`config.mk`:
```
export PLATFORM = asap7
export DESIGN_NAME = rgbw_frame_sequencer
export DESIGN_NICKNAME = d
export VERILOG_FILES = /design/src/rtl/rgbw_frame_sequencer.sv
export SDC_FILE = /design/constraint.sdc
export NUM_CORES = 1
export LEC_CHECK = 0
export BUFFER_PORTS_ARGS = -buffer_cell BUFx4_ASAP7_75t_R
export CAP_MARGIN = 20
export CORE_MARGIN = 3
export CORE_UTILIZATION = 40
export CORNER = TC
export DETAILED_ROUTE_END_ITERATION = 12
export HOLD_SLACK_MARGIN = 3.0
export PLACE_DENSITY_LB_ADDON = 0.3
export SLEW_MARGIN = 5
export SYNTH_ARGS = -nofsm -noshare
export SYNTH_HDL_FRONTEND = slang
export SYNTH_SLANG_ARGS = --single-unit
```
`constraint.sdc`:
```
# times in ps, capacitances in fF
create_clock -name clk -period 690 [get_ports clk]
set_input_delay 69 -clock clk [delete_from_list [all_inputs] [get_ports clk]]
set_output_delay 69 -clock clk [all_outputs]
set_load 2 [all_outputs]
```
`src/rtl/rgbw_frame_sequencer.sv`:
```
// Frame receive controller: synchronises the SPI byte strobe, hunts for SYNC, collects seven
// payload bytes, checks the XOR checksum and commits a good frame atomically to the field outputs.
module rgbw_frame_sequencer #(
  parameter int         TIMEOUT_CYCLES = 1024,
  parameter logic [7:0] SYNC_BYTE      = 8'h55
) (
  input  logic       clk,
  input  logic       reset,
  input  logic [7:0] rx_byte,
  input  logic       rx_rdy,
  output logic [7:0] lint,
  output logic [7:0] color_idx,
  output logic [7:0] red,
  output logic [7:0] green,
  output logic [7:0] blue,
  output logic [7:0] white,
  output logic [7:0] mode,
  output logic       frame_valid,
  output logic       frame_err,
  output logic [3:0] byte_cnt,
  output logic       busy
);

  typedef enum logic [1:0] {HUNT, PAYLOAD, CHECK} state_t;

  localparam logic [15:0] TMO_LAST = 16'(TIMEOUT_CYCLES - 1);

  state_t           state_q, state_d;
  logic [3:0]       byte_cnt_q, byte_cnt_d;
  logic [7:0]       acc_q, acc_d;
  logic [15:0]      tmo_q, tmo_d;
  logic [6:0][7:0]  shadow_q, shadow_d;
  logic [6:0][7:0]  field_q, field_d;
  logic             valid_q, valid_d;
  logic             err_q, err_d;
  logic             rdy_s1_q, rdy_s2_q, rdy_prev_q;
  logic             byte_evt;
  logic             tmo_hit;

  // rx_rdy crosses from the SPI domain; two flops for metastability, a third for edge detect
  always_ff @(posedge clk) begin
    if (reset) begin
      rdy_s1_q   <= 1'b0;
      rdy_s2_q   <= 1'b0;
      rdy_prev_q <= 1'b0;
    end else begin
      rdy_s1_q   <= rx_rdy;
      rdy_s2_q   <= rdy_s1_q;
      rdy_prev_q <= rdy_s2_q;
    end
  end

  assign byte_evt = rdy_s2_q & ~rdy_prev_q;
  assign tmo_hit  = (state_q != HUNT) && (tmo_q == TMO_LAST) && !byte_evt;

  always_comb begin
    state_d    = state_q;
    byte_cnt_d = byte_cnt_q;
    acc_d      = acc_q;
    tmo_d      = tmo_q;
    shadow_d   = shadow_q;
    field_d    = field_q;
    valid_d    = 1'b0;
    err_d      = 1'b0;

    if (state_q != HUNT) tmo_d = tmo_q + 16'd1;
    if (byte_evt)        tmo_d = '0;

    case (state_q)
      HUNT: begin
        if (byte_evt && rx_byte == SYNC_BYTE) begin
          state_d    = PAYLOAD;
          acc_d      = '0;
          byte_cnt_d = 4'd1;
        end
      end
      PAYLOAD: begin
        if (byte_evt) begin
          for (int i = 0; i < 7; i++)
            if (byte_cnt_q == 4'(i + 1)) shadow_d[i] = rx_byte;
          acc_d      = acc_q ^ rx_byte;
          byte_cnt_d = byte_cnt_q + 4'd1;
          if (byte_cnt_q == 4'd7) state_d = CHECK;
        end
      end
      CHECK: begin
        if (byte_evt) begin
          if (rx_byte == acc_q) begin
            field_d = shadow_q;
            valid_d = 1'b1;
          end else begin
            err_d = 1'b1;
          end
          state_d    = HUNT;
          byte_cnt_d = 4'd0;
        end
      end
      default: begin
        state_d    = HUNT;
        byte_cnt_d = 4'd0;
      end
    endcase

    // A stalled frame is abandoned; the shadows are simply overwritten by the next frame
    if (tmo_hit) begin
      state_d    = HUNT;
      byte_cnt_d = 4'd0;
      tmo_d      = '0;
      err_d      = 1'b1;
    end
  end

  always_ff @(posedge clk) begin
    if (reset) begin
      state_q    <= HUNT;
      byte_cnt_q <= '0;
      acc_q      <= '0;
      tmo_q      <= '0;
      shadow_q   <= '0;
      field_q    <= '0;
      valid_q    <= 1'b0;
      err_q      <= 1'b0;
    end else begin
      state_q    <= state_d;
      byte_cnt_q <= byte_cnt_d;
      acc_q      <= acc_d;
      tmo_q      <= tmo_d;
      shadow_q   <= shadow_d;
      field_q    <= field_d;
      valid_q    <= valid_d;
      err_q      <= err_d;
    end
  end

  assign lint        = field_q[0];
  assign color_idx   = field_q[1];
  assign red         = field_q[2];
  assign green       = field_q[3];
  assign blue        = field_q[4];
  assign white       = field_q[5];
  assign mode        = field_q[6];
  assign frame_valid = valid_q;
  assign frame_err   = err_q;
  assign byte_cnt    = byte_cnt_q;
  assign busy        = (state_q != HUNT);

endmodule

```
== After elaboration in Yosys (flattened, before gate mapping) ==
Index checks and enable logic that the tools add are counted.
Word-level totals
  register bits: 147
  input port bits: 11
  output and inout bits: 63
  word-level logic and storage cells: 84
Cells by class
  add/subtract/negate cells: 2
  eq/ne operators: 16
  muxes and demuxes: 17
  bitwise logic cells: 5
  reductions and logical operators: 21
Operators by type and width (count)
  $reduce_and 3->1: 10
  $add 16x1->16 const B: 1
  $eq 16x10->1 const B: 1
  $eq 4x3->1 const B: 4
  $mux 8: 2
  $pmux 8 s2: 1
  $mux 4: 3
  $pmux 4 s3: 1
  $eq 4x2->1 const B: 2
  $eq 8x7->1 const B: 1
  $eq 8x8->1: 1
  $mux 2: 4
  $ne 2x2->1 const B: 4
  $xor 8x8->8: 1
  $pmux 2 s3: 1
  $reduce_or 3->1: 2
  $mux 1: 5
  $add 4x1->4 const B: 1
  $eq 4x1->1 const B: 1
  $reduce_and 4->1: 1
  $reduce_bool 2->1: 2
  $logic_and 1x1->1: 3
  $not 1->1: 3
  $eq 2x1->1 const B: 1
  other kinds (5): 5

== Depth between registers and ports, before layout ==
Gate-level depths: netlist of run 1.
  depth after elaboration: 5
  depth in mapped cells: 9

== Least setup slack after synthesis of run 1 ==
Ideal clock, no wire load.
  kind: input -> register
  from: in rx_byte[7]
  to: reg field_q, in the netlist color_idx[0]
  arrival time: 288.0 ps
  data required time: 669.9 ps
  path slack: 381.9 ps
  stages on the path: 9
  path buffers: 4
  cell sequence: BUFx3 NOR2x1 OR4x1 OR5x1 BUFx3 BUFx12f BUFx12f NAND2x1 OA211x2
Between the ends
  cells in the longest elaborated chain, start to end: 2
Ends and longest elaborated chain
  start, declared: line 9  | input logic [7:0] rx_byte,
  $eq 8x8->1: line 88  | if (rx_byte == acc_q) begin
  $reduce_and 3->1 (no line)
  end signal, assigned: line 129  | field_q <= field_d;
  end, declared: line 33  | logic [6:0][7:0] field_q, field_d;
Every way passes these cells.
A chain may end at the register's enable or synchronous reset.

== Final worst setup path of run 1 ==
  from: reg state_q[0]
  to: reg field_q, in the netlist green[2]
Between the ends
  cells in the longest elaborated chain, start to end: 2
Ends and longest elaborated chain
  start, declared: line 28  | state_t state_q, state_d;
  start signal, assigned: line 124  | state_q <= state_d;
  $eq 2x2->1: line 69  | case (state_q)
  $reduce_and 3->1 (no line)
Every way passes these cells.

==> results_tabular.tex, run 1 <==
\begin{tabular}{lr}
\hline
Metric & Value \\
\hline
\multicolumn{2}{l}{\textbf{Timing}} \\
Final setup violation count & 0 \\
Final Hold Violating Endpoints & 0 \\
Setup skew after layout & approximately 9 ps \\
Fmax & 2268 MHz \\
Slew at the pin closest to its max-slew limit & around 270 ps \\
Min Hold Slack & about 12 ps \\
Final count of pins violating max slew & 0 \\
Final critical-path setup slack & 249.0 ps \\
Total negative slack & 0 ps \\
Final critical path time including I/O delays and setup & 441.0 ps \\
Remaining max-slew budget at the tightest pin & between 15 and 20\% \\
RSZ-0062 raised after global routing & false \\
Crit share post-route & between 60 and 70\% \\
\multicolumn{2}{l}{\textbf{Hold path}} \\
Type of the tightest min-delay check & in -> reg \\
\multicolumn{2}{l}{\textbf{Clock tree}} \\
CTS HTree Levels & 4 \\
TritonCTS buffer count & 17 \\
\# hold bufs at CTS & 0 \\
Post-cts repair resize count & 0 \\
Clock Tree Buf Depth & 2 \\
Post-CTS Setup Repair Bufs & 0 \\
Clock root buffer master & BUFx4 \\
Clock slew seen by the registers of the worst setup and hold paths & about 16 ps \\
Clock sinks & 147 \\
Clock latency of the later-clocked register in the worst-skew pair & 88 ps \\
CTS tree & done \\
\multicolumn{2}{l}{\textbf{Critical path}} \\
Cell with the biggest individual delay on the critical path & DFFHQNx1 \\
Buffering stage count on the worst path with inverters included & 2 \\
Startpoint types & register \\
Req. time, crit path & 762 ps \\
Maximum fanout encountered on the critical timing path & 71 \\
Data arrival time of the worst path & 513 ps \\
Critical path class & reg -> reg \\
Kind of cell adding the most delay to the critical path & simple AND/OR/NAND/NOR gates \\
Cells along the critical path & INVx1 -> OR4x1 -> OR5x1 -> BUFx3 -> NAND2x1 -> OA211x2 \\
Maximum single-stage delay on the critical path & 86 ps \\
Crit path capture type & register \\
\multicolumn{2}{l}{\textbf{Final layout}} \\
Non-Filler Cell Area, Final & 104.1 um2 \\
Share of layout cells above drive strength 1 & 34.93\% \\
Number of antenna repair diodes & 0 \\
Syn-to-layout area delta & 12.51\% \\
Layout Nets & between 700 and 800 \\
Final standard cell utilization of the core & 46.21\% \\
\multicolumn{2}{l}{\textbf{Run}} \\
Max Cap Violations & 0 \\
\multicolumn{2}{l}{\textbf{Placed design}} \\
Instance area after placement & 98.69 um2 \\
Routability-driven placement congestion ratio & 0.5451 \\
Detailed placer's ending HPWL & 1377 um \\
Place WS & 273.2 ps \\
Number of buffers inserted by port buffering & between 70 and 80 \\
\multicolumn{2}{l}{\textbf{Detailed routing}} \\
Post-detailed-routing wire length & about 1900 um \\
Overall via count from detail\_route & 6206 \\
1st-pass router iterations & 7 \\
Wire length on M2 & 774 um \\
Total length of routed M4 wires & 179 um \\
Via-per-instance ratio & about 7 \\
Starting DRC count in detailed routing & 233 \\
DRT antenna net count & 0 \\
Post-detailed-route DRC marker count & 0 \\
Routed wl M3 & 920 um \\
Detailed-route wire length per cell & 2.191 um \\
\multicolumn{2}{l}{\textbf{Synthesis}} \\
Post-synthesis net count & 727 \\
Share of flip-flops with an asynchronous set or reset & 0\% \\
Netlist Area Pre-Place & between 90 and 100 um2 \\
Number of instances in the synthesized netlist & approximately 720 \\
Portion of the post-synthesis area used by sequential elements & 46.31\% \\
Post-Syn Area per Cell & 0.1293 um2 \\
Most area-hungry cell type in the Yosys netlist & DFFHQNx1 \\
Netlist cell types & 27 \\
Number of synthesis warnings & 1 \\
Top cells by area in the synthesized netlist & DFFHQNx1 (46\%), OA211x2 (15\%), NAND2x1 (7.7\%), AO21x1 (6.5\%), INVx1 (6.0\%) \\
Post-synthesis register bit count & 147 \\
Most used flip-flop cell after synthesis & DFFHQNx1 \\
Leading cell type by number of instances after synthesis & DFFHQNx1 \\
Proportion of netlist area held by the largest area contributor & 46.31\% \\
Synth top cells by count & DFFHQNx1 (147), INVx1 (128), OA211x2 (116), NAND2x1 (81), AO21x1 (69) \\
\multicolumn{2}{l}{\textbf{Floorplanning}} \\
Die area & about 450 um2 \\
Total core area & 225.3 um2 \\
Initial cell density of the core & 41.07\% \\
Die X & roughly 21 um \\
Die height & 21.21 um \\
\# IOs & 74 \\
Number of rows in the core area & 55 \\
\multicolumn{2}{l}{\textbf{GRT}} \\
Via count of the first global-routing pass & 5624 \\
Total routing usage reported by global routing & under 10\% \\
Global-route wire length before repair & 3027 um \\
Remaining global-route overflow & 0 \\
Pin count of the biggest net entering global routing & 81 \\
\multicolumn{2}{l}{\textbf{Pwr}} \\
Worst VDD drop & around 1.8 mV \\
Power per Cell Area & 4946 nW/um2 \\
Leakage & 110.0 nW \\
\multicolumn{2}{l}{\textbf{Outcome}} \\
Outcome & complete, no violations \\
\hline
\end{tabular}
## metal layers
| metal | global-route usage, % | part of all wire (%) |
|---|---|---|
| M2 | 11.32 | 40 |
| M3 | 9.997 | 48 |
| M4 | 2.180 | 9.3 |
| M5 | 1.437 | 3.1 |
| M6 | 0 | 0 |
| M7 | 0 | 0 |
## cell usage in the layout (no fill, tap or decap), drive strengths merged, types with 2 or more instances in the layout
cell type	Yosys	routed
OAI21	3	3
OR2	5	5
OR4	9	9
OR5	2	2
AND3	18	18
OA21	14	14
XOR2	4	4
OR3	10	10
AND4	9	9
AO21	69	69
DFFHQN	147	147
AOI21	11	11
BUF	51	100
AND2	19	19
NOR2	15	15
INV	128	136
OA211	116	116
NAND2	81	81
## final cells by class
type	count	area, um2
sequential	147	42.87
multi-input combinational	390	39.21
timing repair buffer	77	7.800
clock inverter	8	0.7436
inverter	128	5.613
fill	1156	121.2
tap	110	3.208
clock buffer	23	4.695
## state kept, by name, indices dropped and copies added (netlist names)
register,flops
rdy_s2_q,1
rdy_prev_q,1
rdy_s1_q,1
state_q,2
byte_cnt,4
red,8
shadow_q,56
green,8
mode,8
frame_valid,1
white,8
blue,8
lint,8
color_idx,8
frame_err,1
tmo_q,16
acc_q,8
## worst paths after layout
| path | startpoint | to | slack (ps) | cells after the start |
|---|---|---|---|---|
| setup reg to reg | state_q[0]$_SDFFE_PP0P_ | green[2]$_SDFFE_PP0P_ | 249 | 6 |
| hold reg to reg | rdy_s1_q$_SDFF_PP0_ | rdy_s2_q$_SDFF_PP0_ | 49 | 1 |
| setup / recovery | state_q[0]$_SDFFE_PP0P_ | green[2]$_SDFFE_PP0P_ | 249 | 6 |
| hold / removal | rx_rdy | rdy_s1_q$_SDFF_PP0_ | 12 | 2 |
## cell families after synthesis
group,Yosys count,synth area share (%)
AOI/OAI and AO/OA,216,25.09
xor gates and xnor gates,5,0.8664
buffers and inverters,179,11.33
DFF,147,46.31
and+or+nand+nor,169,16.40
## per-stage QoR
step / power (mW) / cells
final: 0.5150 / 883
after global routing: 0.5262 / 883
after CTS: 0.5176 / 883
after detailed placement: 0.2740 / 852
after global placement: 0.2739 / 852
after floorplan: 0.2729 / 716
## power by group
group | total, mW | switching (mW) | leakage [nW] | internal [mW]
clock | 0.249 | 0.102 | 7.94 | 0.147
sequential | 0.253 | 0.000202 | 32.1 | 0.253
combinational | 0.0124 | 0.00868 | 69.9 | 0.00363
total | 0.515 | 0.111 | 110 | 0.404
Note: power is estimated with default switching activity, not from simulation.
==> inputs of run 2 (changes only) <==
==> constraint.sdc (replaced) <==
# times in ps, capacitances in fF
create_clock -name clk -period 400 [get_ports clk]
set_input_delay 40 -clock clk [delete_from_list [all_inputs] [get_ports clk]]
set_output_delay 40 -clock clk [all_outputs]
set_load 2 [all_outputs]
==> run 2 against run 1 <==
  * Setup slack got worse by 210 ps
  * Combinational power is 90% higher
  * Sequential power rose by 73%
  * Die area unchanged
  * Highest routed layer unchanged
  * Sequential share of layout area fell by 0.40 points
  * Maximum frequency rose by 22%
  * Total power rose by 67%
  * Largest power group unchanged
  * Global-route usage about the same
  * First-iteration DRC count up 31%
==> results_tabular.tex, run 2 (synthesized netlist as in run 1, its figures left out) <==
\begin{tabular}{lr}
\hline
Metric & Value \\
\hline
\multicolumn{2}{l}{\textbf{Hold path}} \\
Type of the tightest min-delay check & in -> reg \\
\multicolumn{2}{l}{\textbf{Placed design}} \\
Detailed placer's ending HPWL & 1350 um \\
Number of placed instances, taps included & 856 \\
Number of buffers inserted by port buffering & 73 \\
Routability-driven placement congestion ratio & 0.5359 \\
\multicolumn{2}{l}{\textbf{Timing}} \\
Final critical path time including I/O delays and setup & 362.6 ps \\
Remaining max-slew budget at the tightest pin & 42.17\% \\
Final setup violation count & 0 \\
Slew at the pin closest to its max-slew limit & 185.1 ps \\
Setup skew after layout & just under 7 ps \\
Crit share post-route & 90.66\% \\
RSZ-0062 raised after global routing & false \\
Fmax & 2758 MHz \\
Total negative slack & 0 ps \\
Final count of pins violating max slew & 0 \\
Final Hold Violating Endpoints & 0 \\
\multicolumn{2}{l}{\textbf{Critical path}} \\
Data arrival time of the worst path & 432 ps \\
Crit path capture type & register \\
Critical path class & reg -> reg \\
Reg-to-reg slack, setup & 37 ps \\
Req. time, crit path & 469 ps \\
Maximum fanout encountered on the critical timing path & 76 \\
Startpoint types & register \\
\multicolumn{2}{l}{\textbf{Detailed routing}} \\
DRT antenna net count & 0 \\
Post-detailed-routing wire length & roughly 1900 um \\
Via-per-instance ratio & 6.893 \\
Detailed-route wire length per cell & 2.134 um \\
Post-detailed-route DRC marker count & 0 \\
Overall via count from detail\_route & around 6200 \\
Routed wl M3 & 926 um \\
1st-pass router iterations & 4 \\
Wire length on M2 & 763 um \\
Total length of routed M4 wires & 165 um \\
Starting DRC count in detailed routing & 306 \\
\multicolumn{2}{l}{\textbf{Clock tree}} \\
Clock sinks & 147 \\
Clock latency of the later-clocked register in the worst-skew pair & 86 ps \\
Clock Tree Buf Depth & 2 \\
TritonCTS buffer count & 17 \\
Clock root buffer master & BUFx4 \\
CTS HTree Levels & 4 \\
CTS tree & done \\
Post-CTS Setup Repair Bufs & 0 \\
Post-cts repair resize count & 0 \\
Clock slew seen by the registers of the worst setup and hold paths & 16 ps \\
\multicolumn{2}{l}{\textbf{Pwr}} \\
Leakage & 111.1 nW \\
Power per Cell Area & 8192 nW/um2 \\
Worst VDD drop & between 2 and 3 mV \\
\multicolumn{2}{l}{\textbf{GRT}} \\
Global-route wire length before repair & 2990 um \\
Via count of the first global-routing pass & 5748 \\
Pin count of the biggest net entering global routing & 104 \\
Total routing usage reported by global routing & $\sim$5\% \\
Remaining global-route overflow & 0 \\
\multicolumn{2}{l}{\textbf{Outcome}} \\
Outcome & complete, no violations \\
\multicolumn{2}{l}{\textbf{Final layout}} \\
Number of standard cells in the layout, taps in and fillers out & 898 \\
Total of fill cells in the finished design & around 1100 \\
Sequential Area & approximately 43 um2 \\
Commonest cells after routing, fill and taps aside & DFFHQNx1 (147), INVx1 (127), OA211x2 (116) \\
Layout Nets & 786 \\
Most common cell after layout, fill and taps aside & DFFHQNx1 \\
Registers with the highest flip-flop counts & shadow\_q (56), tmo\_q (16) \\
Number of antenna repair diodes & 0 \\
Largest register FFs & 56 \\
Syn-to-layout area delta & 13.61\% \\
Largest Register & shadow\_q \\
Multi-input logic area & between 30 and 40 um2 \\
Share of layout cells above drive strength 1 & around 36\% \\
\multicolumn{2}{l}{\textbf{Floorplanning}} \\
Die area & 449.9 um2 \\
Die X & 21.21 um \\
\# IOs & between 70 and 80 \\
Number of rows in the core area & between 50 and 60 \\
Die height & $\sim$21 um \\
Initial cell density of the core & about two fifths \\
Total core area & 225.3 um2 \\
\multicolumn{2}{l}{\textbf{Run}} \\
Max Cap Violations & 0 \\
\hline
\end{tabular}
-- run 2: cell types whose count changed in the layout (fill, tap and decap cells not counted) --
cell / previous run / this run
BUFx6f: 0 / 1
BUFx10: 20 / 19
INVx3: 3 / 1
BUFx3: 4 / 6
INVx5: 4 / 5
BUFx4f: 0 / 1
BUFx2: 1 / 14
CKINVDCx5p33: 0 / 1
BUFx24: 1 / 0
-- run 2: path summary, 6_finish.rpt --
path | startpoint | endpoint | cells past startpoint
hold / removal | rx_byte[2] | shadow_q[2]$_SDFFE_PP0P_ | 2
setup / recovery | state_q[1]$_SDFFE_PP0P_ | mode[1]$_SDFFE_PP0P_ | 5
setup reg to reg | state_q[1]$_SDFFE_PP0P_ | mode[1]$_SDFFE_PP0P_ | 5
hold reg to reg | rdy_s1_q$_SDFF_PP0_ | rdy_s2_q$_SDFF_PP0_ | 1
-- run 2: layout make-up --
cell class                 count  share of cell area (%)
multi-input combinational    390                   37.29
clock buffer                  24                   3.979
timing repair buffer          91                   8.611
inverter                     128                   5.338
sequential                   147                   40.77
tap                          110                   3.050
clock inverter                 8                  0.9706
-- run 2: metal layers --
metal / part of all wire (%) / vias to the layer above / GRT usage [%]
M4: 8.6 / 74 / 2.300
M2: 40 / 3328 / 10.91
M3: 48 / 283 / 10.07
M1: - / 2505 / -
M7: 0 / - / 0
M5: 3.2 / 0 / 1.472
M6: 0 / 0 / 0
-- run 2: where the power goes --
part | total, mW | switching [mW] | internal (mW)
registers | 0.437 | 0.000343 | 0.436
clock network | 0.401 | 0.179 | 0.221
logic | 0.0236 | 0.0157 | 0.00781
-- run 2: critical path, cell delays in order, from the launching register on --
cell and delay, ps:
DFFHQNx1 92, OR4x1 52, OR5x1 46, BUFx10 33
NAND2x1 33, OA211x2 33
-- run 2: per-stage QoR --
step / cell area, um2 / utilization, % / total power, mW / worst slack (ps) / hold WS (ps)
after floorplan: 92.55 / - / 0.4707 / 108.8 / 46.05
after global placement: 99.22 / 44.03 / 0.4729 / 70.26 / 49.62
after detailed placement: 99.22 / 44.03 / 0.4732 / 69.41 / 50.12
after CTS: 104.8 / 46.50 / 0.8648 / 70.94 / 3.992
after global routing: 105.2 / 46.66 / 0.8799 / 40.98 / 3.179
final: 105.2 / 46.66 / 0.8614 / 37.37 / 8.063
-- run 2: what timing repair did --
| item | in CTS | in global routing |
|---|---|---|
| endpoints found under the setup margin | 0 | 0 |
| hold endpoints to repair | 12 | 14 |
| hold buffers | 5 | 5 |
==> inputs of run 3 (changes only) <==
==> constraint.sdc (replaced) <==
# times in ps, capacitances in fF
create_clock -name clk -period 400 [get_ports clk]
set_input_delay 20 -clock clk [delete_from_list [all_inputs] [get_ports clk]]
set_output_delay 20 -clock clk [all_outputs]
set_load 2 [all_outputs]
==> run 3 against run 2 <==
  * Maximum frequency is 6.3% higher
  * Core utilization rose by 0.88 points
  * Clock skew up 1.2 ps
  * Clock-buffer cell count grew 1
  * Register-to-register slack improved by 22 ps
  * Wire length up 1.6%
  * Worst hold slack better by 5.2 ps
  * Combinational power grew 11%
  * Non-clock buffer count is 15 higher
  * Global-route usage grew 0.088 points
  * Final area is 1.9% higher
  * Sequential power is essentially flat
  * Highest routed layer unchanged
==> results_tabular.tex, run 3 (synthesized netlist as in run 1, its figures left out) <==
\begin{tabular}{lr}
\hline
Metric & Value \\
\hline
\multicolumn{2}{l}{\textbf{Placed design}} \\
Routability-driven placement congestion ratio & 0.5328 \\
Number of buffers inserted by port buffering & 73 \\
Detailed placer's ending HPWL & 1357 um \\
Place WS & 81.11 ps \\
\multicolumn{2}{l}{\textbf{Critical path}} \\
Data arrival time of the worst path & about 410 ps \\
Startpoint types & register \\
Critical path class & reg -> reg \\
Buffering stage count on the worst path with inverters included & 1 \\
Crit path capture type & register \\
Kind of cell adding the most delay to the critical path & simple AND/OR/NAND/NOR gates \\
Maximum fanout encountered on the critical timing path & 57 \\
Crit path from & acc\_q[5]\$\_SDFFE\_PP0P\_ \\
Cells along the critical path & AND2x2 -> OR4x1 -> OR5x1 -> BUFx6f -> NAND2x1 -> OA211x2 \\
Source of the worst register-to-register timing path & acc\_q[5]\$\_SDFFE\_PP0P\_ \\
Maximum single-stage delay on the critical path & 60 ps \\
Cell with the biggest individual delay on the critical path & DFFHQNx1 \\
Req. time, crit path & about 470 ps \\
\multicolumn{2}{l}{\textbf{Timing}} \\
Setup skew after layout & 7.983 ps \\
Remaining max-slew budget at the tightest pin & a little over half \\
Final setup violation count & 0 \\
Total negative slack & 0 ps \\
Final Hold Violating Endpoints & 0 \\
Crit share post-route & 85.28\% \\
Slew at the pin closest to its max-slew limit & 151.7 ps \\
Final critical path time including I/O delays and setup & 341.1 ps \\
Final count of pins violating max slew & 0 \\
Fmax & 2932 MHz \\
RSZ-0062 raised after global routing & false \\
Final critical-path setup slack & 58.89 ps \\
\multicolumn{2}{l}{\textbf{Floorplanning}} \\
Die X & 21.21 um \\
Die area & 449.9 um2 \\
Initial cell density of the core & approximately 41\% \\
Die height & 21.21 um \\
Total core area & 225.3 um2 \\
Number of rows in the core area & 55 \\
\# IOs & 74 \\
\multicolumn{2}{l}{\textbf{Hold path}} \\
Type of the tightest min-delay check & in -> reg \\
Hold\_sp & rx\_rdy \\
\multicolumn{2}{l}{\textbf{GRT}} \\
Pin count of the biggest net entering global routing & 64 \\
GR Util M3 & about a tenth \\
M2 track demand over resource & $\sim$11\% \\
Total routing usage reported by global routing & approximately 5.2\% \\
Via count of the first global-routing pass & 5894 \\
Global-route layer with the greatest usage & M2 \\
Global Route M4 Usage & 2.180\% \\
Global-route wire length before repair & roughly 3000 um \\
Remaining global-route overflow & 0 \\
\multicolumn{2}{l}{\textbf{Pwr}} \\
Leakage & 114.2 nW \\
Proportion of power drawn by the clock network & 50.5\% \\
Share of total power in sequential cells & 46.7\% \\
Sw power & 0.1937 mW \\
Worst VDD drop & 2.747 mV \\
Power per Cell Area & 8735 nW/um2 \\
Share of power burned in combinational logic & 2.8\% \\
Switching fraction of total power & 20.70\% \\
Internal portion of total power & 0.7420 mW \\
\multicolumn{2}{l}{\textbf{Clock tree}} \\
CTS tree & done \\
CTS HTree Levels & 4 \\
TritonCTS buffer count & 17 \\
Clock slew seen by the registers of the worst setup and hold paths & approximately 16 ps \\
Clock latency of the later-clocked register in the worst-skew pair & 87 ps \\
Post-CTS Setup Repair Bufs & 0 \\
Clock sinks & 147 \\
Clock root buffer master & BUFx4 \\
Clock Tree Buf Depth & 2 \\
\multicolumn{2}{l}{\textbf{Outcome}} \\
Outcome & complete, no violations \\
\multicolumn{2}{l}{\textbf{Final layout}} \\
Largest register FFs & between 50 and 60 \\
Share of layout cells above drive strength 1 & about 37\% \\
Largest Register & shadow\_q \\
Registers with the highest flip-flop counts & shadow\_q (56), tmo\_q (16) \\
Total of fill cells in the finished design & 1127 \\
Final standard cell utilization of the core & approximately 48\% \\
Syn-to-layout area delta & 15.75\% \\
Layout Nets & 801 \\
Most common cell after layout, fill and taps aside & DFFHQNx1 \\
Number of antenna repair diodes & 0 \\
Commonest cells after routing, fill and taps aside & DFFHQNx1 (147), INVx1 (127), OA211x2 (116) \\
\multicolumn{2}{l}{\textbf{Detailed routing}} \\
Post-detailed-routing wire length & 1946 um \\
1st-pass router iterations & 4 \\
Post-detailed-route DRC marker count & 0 \\
Starting DRC count in detailed routing & around 140 \\
Via-per-instance ratio & 6.940 \\
Detailed-route wire length per cell & around 2.1 um \\
DRT antenna net count & 0 \\
Overall via count from detail\_route & 6336 \\
\multicolumn{2}{l}{\textbf{Run}} \\
Max Cap Violations & 0 \\
\hline
\end{tabular}
[run 3: layout make-up]
type,instances,area (um2),share of cell area (%)
multi-input combinational,390,39.21,36.59
timing repair buffer,106,10.16,9.486
sequential,147,42.87,40.01
inverter,128,5.613,5.240
clock inverter,7,0.5978,0.5580
clock buffer,25,5.482,5.117
tap,110,3.208,2.994
[run 3: worst register-to-register path, stage by stage, from the launching register on]
cell,delay [ps]
DFFHQNx1,60
AND2x2,29
OR4x1,44
OR5x1,60
BUFx6f,33
NAND2x1,70
OA211x2,31
[run 3: metal layers]
layer	up-vias	part of all wire, %	routed length (um)
M7	-	0	0
M6	0	0	0
M5	0	2.9	57
M4	81	8.6	168
M3	312	47	924
M2	3408	41	796
M1	2535	-	-
[run 3: timing repair]
item,in CTS,in global routing
resized for setup,0,0
hold buffers,16,8
hold endpoints to repair,69,45
[run 3: metrics by stage]
step / hold WS, ps / cell area [um2] / std cells / power, mW
final: 13.29 / 107.1 / 913 / 0.9358
after global routing: 7.701 / 107.1 / 913 / 0.9546
after CTS: 3.269 / 106.6 / 905 / 0.9381
after detailed placement: 50.25 / 99.30 / 857 / 0.4739
after global placement: 49.34 / 99.30 / 857 / 0.4736
after floorplan: 26.05 / 92.55 / 716 / 0.4707
[run 3: final timing paths]
kind / depth (start not counted) / endpoint / slack (ps)
worst min register to register: 1 / rdy_s2_q$_SDFF_PP0_ / 50
worst max register to register: 6 / green[5]$_SDFFE_PP0P_ / 59
worst min-delay path: 5 / rdy_s1_q$_SDFF_PP0_ / 13
worst max-delay path: 6 / green[5]$_SDFFE_PP0P_ / 59
[run 3: power by group through the flow]
stage	clock, mW	sequential (mW)	combinational, mW
3_3_place_gp	0	0.451	0.0222
4_1_cts	0.476	0.437	0.0251
2_1_floorplan	0	0.451	0.0194
6_report	0.472	0.437	0.0263
3_5_place_dp	0	0.451	0.0225
5_1_grt	0.491	0.436	0.0274
